**src/rtl/dna_word_packer_if.sv**
```systemverilog
// Handshake bundle for dna_word_packer: serial digit input stream and packed word output stream.
// Optional out_gc member is present only when DNA_PACK_GC_EN is defined.
interface dna_word_packer_if #(
    parameter int unsigned N = 4
) ();
    localparam int unsigned CW = $clog2(N + 1);

    logic            in_valid;
    logic            in_ready;
    logic [1:0]      in_digit;
    logic            in_last;
    logic            out_valid;
    logic            out_ready;
    logic [2*N-1:0]  out_word;
    logic [CW-1:0]   out_count;
    logic            out_last;
`ifdef DNA_PACK_GC_EN
    logic [CW-1:0]   out_gc;
`endif

    // Packer side.
    modport slave (
        input  in_valid,
        input  in_digit,
        input  in_last,
        input  out_ready,
        output in_ready,
        output out_valid,
        output out_word,
        output out_count,
`ifdef DNA_PACK_GC_EN
        output out_gc,
`endif
        output out_last
    );

    // Producer/consumer side.
    modport master (
        output in_valid,
        output in_digit,
        output in_last,
        output out_ready,
        input  in_ready,
        input  out_valid,
        input  out_word,
        input  out_count,
`ifdef DNA_PACK_GC_EN
        input  out_gc,
`endif
        input  out_last
    );
endinterface

```
**src/rtl/dna_word_packer.sv**
```systemverilog
// Packs a serial stream of 2-bit nucleotide digits MSB-first into N-digit words with
// padded end-of-sequence flush. Optional G/C count output enabled by DNA_PACK_GC_EN.
module dna_word_packer #(
    parameter int unsigned N         = 4,
    parameter logic [1:0]  PAD_DIGIT = 2'b00
) (
    input logic               clk,
    input logic               rst,
    dna_word_packer_if.slave  io_bus
);
    localparam int unsigned CW   = $clog2(N + 1);
    localparam int unsigned CNTW = (N > 1) ? $clog2(N) : 1;
    localparam logic [CNTW-1:0] CntMax = CNTW'(N - 1);

    logic [2*N-1:0]  r_acc;
    logic [CNTW-1:0] r_cnt;
    logic            r_out_valid;
    logic [2*N-1:0]  r_out_word;
    logic [CW-1:0]   r_out_count;
    logic            r_out_last;

    logic            w_in_ready;
    logic            w_accept;
    logic            w_complete;
    logic [2*N-1:0]  w_word;
    logic [CW-1:0]   w_count;
`ifdef DNA_PACK_GC_EN
    logic [CW-1:0]   w_gc;
    logic [CW-1:0]   r_out_gc;
`endif

    assign w_in_ready = !r_out_valid || io_bus.out_ready;
    assign w_accept   = io_bus.in_valid && w_in_ready;
    assign w_complete = w_accept && ((r_cnt == CntMax) || io_bus.in_last);
    assign w_count    = CW'(r_cnt) + CW'(1);

    // Word as it stands with the incoming digit inserted at slot r_cnt; later slots padded.
    always_comb begin
        w_word = '0;
        for (int k = 0; k < N; k++) begin
            if (CNTW'(k) < r_cnt) begin
                w_word[2*(N-1-k) +: 2] = r_acc[2*(N-1-k) +: 2];
            end else if (CNTW'(k) == r_cnt) begin
                w_word[2*(N-1-k) +: 2] = io_bus.in_digit;
            end else begin
                w_word[2*(N-1-k) +: 2] = PAD_DIGIT;
            end
        end
    end

`ifdef DNA_PACK_GC_EN
    // G and C codes both have the high bit set; pad slots lie beyond r_cnt and are skipped.
    always_comb begin
        w_gc = '0;
        for (int k = 0; k < N; k++) begin
            if ((CNTW'(k) <= r_cnt) && w_word[2*(N-1-k)+1]) begin
                w_gc = w_gc + CW'(1);
            end
        end
    end
`endif

    always_ff @(posedge clk) begin
        if (rst) begin
            r_acc       <= {N{PAD_DIGIT}};
            r_cnt       <= '0;
            r_out_valid <= 1'b0;
            r_out_word  <= '0;
            r_out_count <= '0;
            r_out_last  <= 1'b0;
`ifdef DNA_PACK_GC_EN
            r_out_gc    <= '0;
`endif
        end else begin
            if (r_out_valid && io_bus.out_ready) begin
                r_out_valid <= 1'b0;
            end
            // A completing accept overrides the drain above and reloads the slot.
            if (w_accept) begin
                if (w_complete) begin
                    r_out_valid <= 1'b1;
                    r_out_word  <= w_word;
                    r_out_count <= w_count;
                    r_out_last  <= io_bus.in_last;
`ifdef DNA_PACK_GC_EN
                    r_out_gc    <= w_gc;
`endif
                    r_cnt       <= '0;
                    r_acc       <= {N{PAD_DIGIT}};
                end else begin
                    r_acc <= w_word;
                    r_cnt <= r_cnt + CNTW'(1);
                end
            end
        end
    end

    assign io_bus.in_ready  = w_in_ready;
    assign io_bus.out_valid = r_out_valid;
    assign io_bus.out_word  = r_out_word;
    assign io_bus.out_count = r_out_count;
    assign io_bus.out_last  = r_out_last;
`ifdef DNA_PACK_GC_EN
    assign io_bus.out_gc    = r_out_gc;
`endif
endmodule

```
**src/flat_wrapper.sv**
```systemverilog
// flat-port wrapper written by rule: the top's interface ports become plain ports
module dna_word_packer_flat 
#(
    parameter int unsigned N         = 4,
    parameter logic [1:0]  PAD_DIGIT = 2'b00
)
  (clk, rst, io_bus_in_valid, io_bus_in_digit, io_bus_in_last, io_bus_out_ready, io_bus_in_ready, io_bus_out_valid, io_bus_out_word, io_bus_out_count, io_bus_out_last);
  dna_word_packer_if #(.N(N)) io_bus_i ();
  input logic clk;
  input logic rst;
  input wire logic [$bits(io_bus_i.in_valid)-1:0] io_bus_in_valid;
  input wire logic [$bits(io_bus_i.in_digit)-1:0] io_bus_in_digit;
  input wire logic [$bits(io_bus_i.in_last)-1:0] io_bus_in_last;
  input wire logic [$bits(io_bus_i.out_ready)-1:0] io_bus_out_ready;
  output wire logic [$bits(io_bus_i.in_ready)-1:0] io_bus_in_ready;
  output wire logic [$bits(io_bus_i.out_valid)-1:0] io_bus_out_valid;
  output wire logic [$bits(io_bus_i.out_word)-1:0] io_bus_out_word;
  output wire logic [$bits(io_bus_i.out_count)-1:0] io_bus_out_count;
  output wire logic [$bits(io_bus_i.out_last)-1:0] io_bus_out_last;
  assign io_bus_i.in_valid = io_bus_in_valid;
  assign io_bus_i.in_digit = io_bus_in_digit;
  assign io_bus_i.in_last = io_bus_in_last;
  assign io_bus_i.out_ready = io_bus_out_ready;
  assign io_bus_in_ready = io_bus_i.in_ready;
  assign io_bus_out_valid = io_bus_i.out_valid;
  assign io_bus_out_word = io_bus_i.out_word;
  assign io_bus_out_count = io_bus_i.out_count;
  assign io_bus_out_last = io_bus_i.out_last;
  dna_word_packer #(.N(N), .PAD_DIGIT(PAD_DIGIT)) u_core (.clk(clk), .rst(rst), .io_bus(io_bus_i));
endmodule
```
**config.mk**
```make
export PLATFORM = ihp-sg13g2
export DESIGN_NAME = dna_word_packer_flat
export DESIGN_NICKNAME = d
export VERILOG_FILES = /design/src/rtl/dna_word_packer_if.sv /design/src/rtl/dna_word_packer.sv /design/src/flat_wrapper.sv
export SDC_FILE = /design/constraint.sdc
export NUM_CORES = 1
export LEC_CHECK = 0
export BUFFER_PORTS_ARGS = -buffer_cell sg13g2_buf_4
export CORE_MARGIN = 17
export CORE_UTILIZATION = 50
export CTS_BUF_LIST = sg13g2_buf_4
export DETAILED_ROUTE_END_ITERATION = 6
export PLACE_DENSITY = 0.76
export RECOVER_POWER = 100
export SLEW_MARGIN = 0
export SYNTH_ARGS = -nofsm -noshare
export SYNTH_HDL_FRONTEND = slang
export SYNTH_SLANG_ARGS = --single-unit
```
**constraint.sdc**
```tcl
create_clock -name clk -period 1.3 [get_ports clk]
set_clock_uncertainty 0.05 [all_clocks]
set_input_delay 0.13 -clock clk [delete_from_list [all_inputs] [get_ports clk]]
set_output_delay 0.13 -clock clk [all_outputs]
set_load 0.01 [all_outputs]
```
# Word level (Yosys, flattened, before mapping)

Cells that the tools add are included.

Add/sub/neg operators: 2
Magnitude comparators: 3
Equal/unequal tests: 4
Muxes and demuxes: 12
Reduce and logical (&&, ||, !) cells: 8

Operators with widths:

| cell                  | count |
|---|---|
| $mux W2               | 8 |
| $mux W8               | 1 |
| $eq A2 B2 Y1 const A  | 2 |
| $lt A1 B2 Y1 const A  | 2 |
| $add A2 B1 Y3 const B | 1 |
| $logic_and A1 B1 Y1   | 3 |
| $mux W1               | 3 |
| $add A2 B1 Y2 const B | 1 |
| $eq A1 B2 Y1 const A  | 1 |
| $eq A2 B2 Y1 const B  | 1 |
| $logic_not A2 Y1      | 1 |
| $logic_or A1 B1 Y1    | 2 |
| $lt A2 B2 Y1 const A  | 1 |
| $reduce_and A2 Y1     | 1 |
| $logic_not A1 Y1      | 1 |

Register bits after elaboration: 23
Word-level logic and storage cells: 35

# Depth between registers and ports, before layout

Gate-level depths: netlist of run 1.

Depth in word-level cells: 6
Depth in mapped cells: 6
Gate-level depth less buffers: 4

# Least setup slack after synthesis of run 1

OpenSTA, ideal clock, no wires.

Path type: register to register
From: register u_core.r_cnt[1]
To: register u_core.r_out_word[6] (netlist: u_core.io_bus.out_word[6])
Data arrival time: 751 ps
Data required time: 1124 ps
Path slack: 373 ps
Stages on the path, launching flop included: 7
Buffers on the path: 2
Period minus slack after synthesis: 927 ps
Cell sequence: dfrbpq_1 buf_8 a21o_2 nand3_1 buf_4 nor2b_1 nor3_2

Word-level cells in the longest chain between the ends: 4
Elaborated cells between the ends (all ways): 8
Those cells by class: order compare: 1; eq/ne: 1; mux: 2; reduce/logical: 4

Ends and longest elaborated chain:

| what                        | RTL line              | text |
|---|---|---|
| start, declared             | dna_word_packer.sv:16 | `logic [CNTW-1:0] r_cnt;` |
| start signal, assigned      | dna_word_packer.sv:92 | `r_cnt <= r_cnt + CNTW'(1);` |
| $eq A2 B2 Y1                | dna_word_packer.sv:34 | `assign w_complete = w_accept && ((r_cnt == CntMax) \|\| io_bus.in_last);` |
| $logic_or A1 B1 Y1          | dna_word_packer.sv:34 |  |
| $logic_and A1 B1 Y1         | dna_word_packer.sv:34 |  |
| $reduce_and A2 Y1 (no line) | --                    |  |
| end signal, assigned        | dna_word_packer.sv:82 | `r_out_word <= w_word;` |
| end, declared               | dna_word_packer.sv:18 | `logic [2*N-1:0] r_out_word;` |

Several ways; a longest one is shown, not always the timed one.
A chain may end at the register's enable or synchronous reset.

# Worst setup path after layout of run 1

From: register u_core.r_cnt[0]
To: register u_core.r_cnt[0]

Word-level cells in the longest chain between the ends: 4
Elaborated cells between the ends (all ways): 5
Those cells by class: add/sub: 1; eq/ne: 1; mux: 1; reduce/logical: 2

Ends and longest elaborated chain:

| what                | RTL line              | text |
|---|---|---|
| $eq A2 B2 Y1        | dna_word_packer.sv:34 |  |
| $logic_or A1 B1 Y1  | dna_word_packer.sv:34 |  |
| $logic_and A1 B1 Y1 | dna_word_packer.sv:34 |  |
| $mux W2 *           | dna_word_packer.sv:80 | `if (w_complete) begin` |

Mark *: on every way between the ends. The rest lies on a longest branch, timed or not.

==> results of run 1 <==
==> stage by stage <==
step | hold WS (ns) | area [um2]
finish | 0.0258 | 2400
global route | 0.0171 | 2400
CTS | 0.0254 | 2440
detailed placement | 0.230 | 2360
global placement | 0.233 | 2360
floorplan | 0.180 | 2080
==> kinds of logic after synthesis <==
family,after synthesis
multiplexers,5
flip-flops,21
AND/OR/NAND/NOR,50
AO/OA/AOI/OAI,25
other,1
XOR/XNOR,1
buffers and inverters,11
==> synthesized netlist by cell type (all sizes together), types with 2 or more instances <==
cell type,number
o21ai,4
inv,3
buf,8
nand2,15
a22oi,3
and2,2
or2,2
mux2,5
nor3,5
nand3,4
nor2b,3
dfrbpq,21
nand2b,3
a21oi,17
nor2,7
nand4,7
==> flip-flops by register name, indices dropped and copies added (netlist names) <==
name                     count
u_core.io_bus.out_valid      1
u_core.r_cnt                 2
u_core.io_bus.out_last       1
u_core.io_bus.out_count      3
u_core.r_acc                 6
u_core.io_bus.out_word       8
==> report_power, final <==
group | total, W | switching (W) | internal (W)
Combinational | 0.000108 | 0.0000616 | 0.0000464
Sequential | 0.000902 | 0.00000758 | 0.000895
Clock | 0.000295 | 0.000147 | 0.000149
Total | 0.00131 | 0.000216 | 0.00109
==> layer usage <==
metal | vias to the layer above | global-route usage | wire [um]
Metal5 | - | 0 | 0
Metal4 | 0 | 0.00478 | 154
Metal3 | 28 | 0.0819 | 1470
Metal2 | 384 | 0.152 | 1820
Metal1 | 494 | - | -
==> critical path, delay by kind of cell, from the launching register on <==
kind	cells	cell delay, ns
buf+inv	1	0.17
flops	1	0.24
mux	1	0.13
simple gates	3	0.42
==> worst max path at each step <==
stage / start / end / slack, ns
2_1_floorplan: u_core.r_cnt[1]$_SDFFE_PP0P_ / u_core.io_bus.out_word[6]$_SDFFE_PP0P_ / 0.37
3_3_place_gp: u_core.r_cnt[0]$_SDFFE_PP0P_ / u_core.r_cnt[0]$_SDFFE_PP0P_ / 0.25
3_5_place_dp: u_core.r_cnt[0]$_SDFFE_PP0P_ / u_core.r_cnt[0]$_SDFFE_PP0P_ / 0.24
4_1_cts: u_core.r_cnt[0]$_SDFFE_PP0P_ / u_core.r_cnt[0]$_SDFFE_PP0P_ / 0.23
5_1_grt: u_core.r_cnt[0]$_SDFFE_PP0P_ / u_core.r_acc[2]$_SDFFE_PP0P_ / 0.12
6_report: u_core.r_cnt[0]$_SDFFE_PP0P_ / u_core.r_cnt[0]$_SDFFE_PP0P_ / 0.19
==> final cells by class <==
class | instances | area share
tie cells | 21 | 0.0634
inverters | 3 | 0.00679
multi-input cells | 81 | 0.323
clock buffers | 5 | 0.0302
flip-flops and latches | 21 | 0.428
repair buffers | 30 | 0.142
clock inverters | 3 | 0.00679
==> results.py, run 1 <==
metrics = {
    "sta": {
        "finalSetupViolCount": 0,
        "timing.setup.tns_ns": 0,
        "final.period_utilization": 0.855,
        "relSlewSlack": 0.925,
        "worst-slew-pin-transition_ns": 0.188,
        "minimum_period_implied_by_the_final_worst_setup_slack_ns": 1.11,
        "timing_max_transition_violations_final": 0,
        "setup_repair_after_global_routing_missed_its_margin": "no",
        "clock.fmax_ghz": 0.899,
        "final.setup.worst_slack_ns": 0.188,
        "finalHoldViolCount": 0,
        "drv_fanout": 0,
    },
    "hold_path": {
        "hold_path.startpoint": "rst",
        "hold_class": "in2reg",
        "holdPathStages": 2,
        "worst_hold_path_endpoint": "u_core.io_bus.out_word[3]$_SDFFE_PP0P_",
    },
    "global_route": {
        "grt_max_degree": 9,
        "grt_use_total": 0.0572,
        "number_of_antenna_violations_at_the_first_check_in_global_routing": 0,
        "grt_pass1_wl_mm": 5.57,
        "globalRouteOverflowTotal": 0,
        "grt_pass1_vias": 946,
    },
    "logic_synthesis": {
        "ys.flop_type": "dfrbpq_1",
        "main_combinational_cell_family_by_area_after_synthesis": "simple AND/OR/NAND/NOR gates",
        "synth_largest_type_area_fraction": 0.531,
        "synth_compound_gate_area_share": 0.123,
        "number_of_storage_elements_in_the_synthesis_netlist": 21,
        "synth_area_leaders": "dfrbpq_1 53%, a21oi_1 8.0%, nand2_1 5.2%, mux2_1 4.7%, nand4_1 3.9%",
        "synth_sequential_area_ratio": 0.531,
        "synth_mux_area_frac": 0.0468,
        "synth.cell_area_um2": 1940,
        "synth_area_leader_cell": "dfrbpq_1",
        "postSynthCellCount": 114,
        "synth-simple-area-share": 0.232,
        "synth_warnings": 1,
        "ys_types": 27,
        "syn_area_per_cell_um2": 17.0,
        "synth-xor-area-share": 0.00749,
    },
    "status": {
        "run_status": "complete, no violations",
    },
    "setup_path": {
        "setup.worst_path.end_class": "register",
        "reg2regPathDepth": 5,
        "worst_r2r_startpoint": "u_core.r_cnt[0]$_SDFFE_PP0P_",
        "criticalPathCategory": "reg2reg",
        "worst_path_largest_cell_delay_ns": 0.25,
        "worst_path_max_delay_cell": "and4_1",
        "timing.critical_path.fanout_max": 8,
        "timing.critical_path.cells": "buf_1, nand2_1, and4_1, mux2_1, and2_1",
        "r2r-end": "u_core.r_cnt[0]$_SDFFE_PP0P_",
        "critical_path_required_ns": 1.33,
        "worst-r2r-setup-slack_ns": 0.19,
        "launching_element_type_of_the_critical_path": "register",
        "timing.critical_path.arrival_ns": 1.14,
    },
    "route": {
        "drt_iter0_drc": 50,
        "avgViaCountPerCell": 5.52,
        "drt_first_pass_iters": 4,
        "routed_wl_mm": 3.45,
        "route.detailed.wl_per_inst_um": 21.0,
        "drc": 0,
        "postRouteAntennaNets": 0,
        "vias": 906,
    },
    "cts": {
        "worst_setup_hold_path_clk_slew_ns": 0.04,
        "ctsHoldBuffers": 0,
        "tritoncts_clock_tree": "done",
        "clock_latency_ns": 0.19,
        "worst_case_clock_buffer_depth": 2,
        "clock_tree.htree_level_count": 2,
        "clock-root-buffer": "buf_4",
        "cts_sinks": 21,
        "cts.repair_timing.setup_buffer_count": 0,
        "cts_made_buffers": 5,
        "postCtsResizedCells": 0,
    },
    "floorplanning": {
        "row_count": 15,
        "dieWidth_um": 96.3,
        "die_height_um": 96.3,
        "number_of_placed_i_o_pins": 21,
        "initial_core_util": 0.552,
        "fp.dieArea_um2": 9270,
        "tapCellCount": 0,
        "core_um2": 3510,
    },
    "cells_and_area": {
        "core_utilization_of_the_finished_layout": 0.685,
        "drive_above_1_share": 0.0793,
        "nNetsFinal": 170,
        "layoutNonFillerInstCount": 164,
        "area.growth.synth_to_final_pct": 24.1,
        "sequential_cell_area_um2": 1030,
        "layout_common_cells": "21 x dfrbpq_1, 21 x tiehi, 17 x a21oi_1",
        "multi_input_gate_area_um2": 777,
        "diodes": 0,
        "filler_cell_count": 176,
    },
    "job": {
        "max-cap-violations": 0,
    },
    "power_and_ir_drop": {
        "power.density_nw_per_um2": 543,
        "power.static_leakage_nw": 79.7,
        "maximum_ir_drop_on_the_vdd_rail_mv": 3.79,
        "report.power.total_w": 0.00131,
    },
    "place": {
        "placement.setup.worst_slack_ns": 0.244,
        "dp_cells": 156,
        "io_buffers": 20,
        "globalplace.congestion": 0.471,
        "dp_hpwl_mm": 2.77,
    },
}
Power figures use the tool's default switching activity.
==> inputs of run 2 (changes only) <==
CORE_ASPECT_RATIO = 1.1   (was unset)
CORE_UTILIZATION = 35   (was 50)
CTS_BUF_LIST = unset   (was sg13g2_buf_4)
PLACE_DENSITY = 0.57   (was 0.76)
==> run 2 against run 1 <==
Net effect:
- total power hardly changed
- combinational power hardly changed
- sequential share of layout area is 0.22 points lower
- sequential cell count stayed put
- via count is 1.8% higher
- clock power hardly changed
- hold slack better by 0.0053 ns
- non-clock buffer count stayed put
- highest routed layer unchanged
- clock-buffer cell count stayed put
- cell area is 0.53% higher
- die area is 27% higher
==> results.py, run 2 (synthesis gave the netlist of run 1 again) <==
metrics = {
    "cells_and_area": {
        "core_utilization_of_the_finished_layout": 0.453,
        "filler_cell_count": 329,
        "diodes": 0,
        "drive_above_1_share": 0.0976,
        "area.growth.synth_to_final_pct": 24.7,
        "layoutNonFillerInstCount": 164,
        "number_of_flip_flops_under_the_largest_register_name": 8,
        "nNetsFinal": 170,
        "layout_common_cells": "21 x dfrbpq_1, 21 x tiehi, 17 x a21oi_1",
    },
    "setup_path": {
        "timing.critical_path.arrival_ns": 1.14,
        "setup.worst_path.end_class": "register",
        "launching_element_type_of_the_critical_path": "register",
        "timing.critical_path.fanout_max": 8,
        "worst_setup_path_startpoint": "u_core.r_cnt[0]$_SDFFE_PP0P_",
        "cp-endpoint": "u_core.r_cnt[0]$_SDFFE_PP0P_",
        "reg2regPathDepth": 5,
        "critical_path_required_ns": 1.33,
        "r2r-end": "u_core.r_cnt[0]$_SDFFE_PP0P_",
        "worst_r2r_startpoint": "u_core.r_cnt[0]$_SDFFE_PP0P_",
        "worst-r2r-setup-slack_ns": 0.19,
        "criticalPathCategory": "reg2reg",
    },
    "sta": {
        "worst-slew-pin-transition_ns": 0.204,
        "relSlewSlack": 0.919,
        "timing.setup.tns_ns": 0,
        "drv_fanout": 0,
        "timing_max_transition_violations_final": 0,
        "finalSetupViolCount": 0,
        "finalHoldViolCount": 0,
        "final.period_utilization": 0.854,
        "setup_repair_after_global_routing_missed_its_margin": "no",
        "clock.fmax_ghz": 0.900,
        "minimum_period_implied_by_the_final_worst_setup_slack_ns": 1.11,
    },
    "cts": {
        "clock_latency_ns": 0.19,
        "cts_sinks": 21,
        "clock_tree.htree_level_count": 2,
        "cts_made_buffers": 5,
        "worst_setup_hold_path_clk_slew_ns": 0.05,
        "cts.repair_timing.setup_buffer_count": 0,
        "postCtsResizedCells": 0,
        "tritoncts_clock_tree": "done",
        "ctsHoldBuffers": 0,
        "clock-root-buffer": "buf_4",
        "worst_case_clock_buffer_depth": 2,
    },
    "power_and_ir_drop": {
        "maximum_ir_drop_on_the_vdd_rail_mv": 3.08,
        "power.density_nw_per_um2": 540,
        "power.static_leakage_nw": 191,
        "report.power.total_w": 0.00131,
    },
    "route": {
        "route.detailed.wl_per_inst_um": 20.4,
        "avgViaCountPerCell": 5.62,
        "drt_iter0_drc": 118,
        "drt_first_pass_iters": 4,
        "postRouteAntennaNets": 0,
        "drc": 0,
        "routed_wl_mm": 3.35,
        "vias": 922,
    },
    "floorplanning": {
        "tapCellCount": 0,
        "fp.dieArea_um2": 11800,
        "row_count": 20,
        "core_um2": 5330,
        "dieWidth_um": 105,
        "number_of_placed_i_o_pins": 21,
        "die_height_um": 112,
        "initial_core_util": 0.363,
    },
    "global_route": {
        "number_of_antenna_violations_at_the_first_check_in_global_routing": 0,
        "grt_max_degree": 9,
        "grt_use_total": 0.0438,
        "grt_pass1_vias": 947,
        "grt_pass1_wl_mm": 5.52,
        "globalRouteOverflowTotal": 0,
    },
    "place": {
        "io_buffers": 20,
        "globalplace.congestion": 0.455,
        "dp_hpwl_mm": 2.75,
        "dp_cells": 156,
    },
    "status": {
        "run_status": "complete, no violations",
    },
    "job": {
        "max-cap-violations": 0,
    },
    "hold_path": {
        "hold_class": "in2reg",
    },
}
==> run 2: cell count changes in the layout (fill, tap and decap cells not counted) <==
| cell | before | now |
|---|---|---|
| nor3_1 | 5 | 4 |
| buf_2 | 0 | 1 |
| nand2_1 | 15 | 14 |
| buf_1 | 13 | 12 |
| nand2_2 | 0 | 1 |
| nor3_2 | 0 | 1 |
==> run 2: where the power goes <==
part / switching, W / internal (W) / total [W]
registers: 0.00000726 / 0.000895 / 0.000902
logic: 0.0000604 / 0.0000472 / 0.000108
clock network: 0.000147 / 0.000149 / 0.000296
total: 0.000215 / 0.00109 / 0.00131
==> run 2: worst max-delay path, stage by stage, from the launching register on <==
cell      delay (ns)
dfrbpq_1        0.24
buf_1           0.17
nand2_1         0.08
and4_1          0.25
mux2_1          0.12
and2_1          0.09
==> run 2: worst min-delay path by stage <==
stage / start / end / cells past startpoint
6_report: rst / u_core.io_bus.out_count[2]$_SDFFE_PP0P_ / 2
4_1_cts: rst / u_core.io_bus.out_count[2]$_SDFFE_PP0P_ / 2
3_3_place_gp: rst / u_core.io_bus.out_count[2]$_SDFFE_PP0P_ / 2
5_1_grt: rst / u_core.io_bus.out_count[2]$_SDFFE_PP0P_ / 2
3_5_place_dp: rst / u_core.io_bus.out_count[2]$_SDFFE_PP0P_ / 2
2_1_floorplan: io_bus_in_digit[0] / u_core.r_acc[6]$_SDFFE_PP0P_ / 2
==> run 2: final cells by class <==
class                   instances  area [um2]  share of cell area
clock inverters                 3        16.3             0.00676
tie cells                      21         152              0.0631
inverters                       3        16.3             0.00676
multi-input cells              81         787               0.326
repair buffers                 30         343               0.142
clock buffers                   5        72.6              0.0300
flip-flops and latches         21        1030               0.426
==> run 2: metrics by stage <==
step	area, um2	setup WS, ns	hold slack, ns
6_report	2420	0.189	0.0311
5_1_grt	2420	0.0809	0.0302
4_1_cts	2440	0.187	0.0261
3_5_place_dp	2360	0.203	0.237
3_3_place_gp	2360	0.228	0.234
2_1_floorplan	2080	0.373	0.180
==> run 2: routing by layer <==
layer   up-vias  wire length [um]  GRT usage
Metal1      490                 -          -
Metal2      411              1780      0.111
Metal3       21              1470     0.0694
Metal4        0                89          0
Metal5        -                 0          0
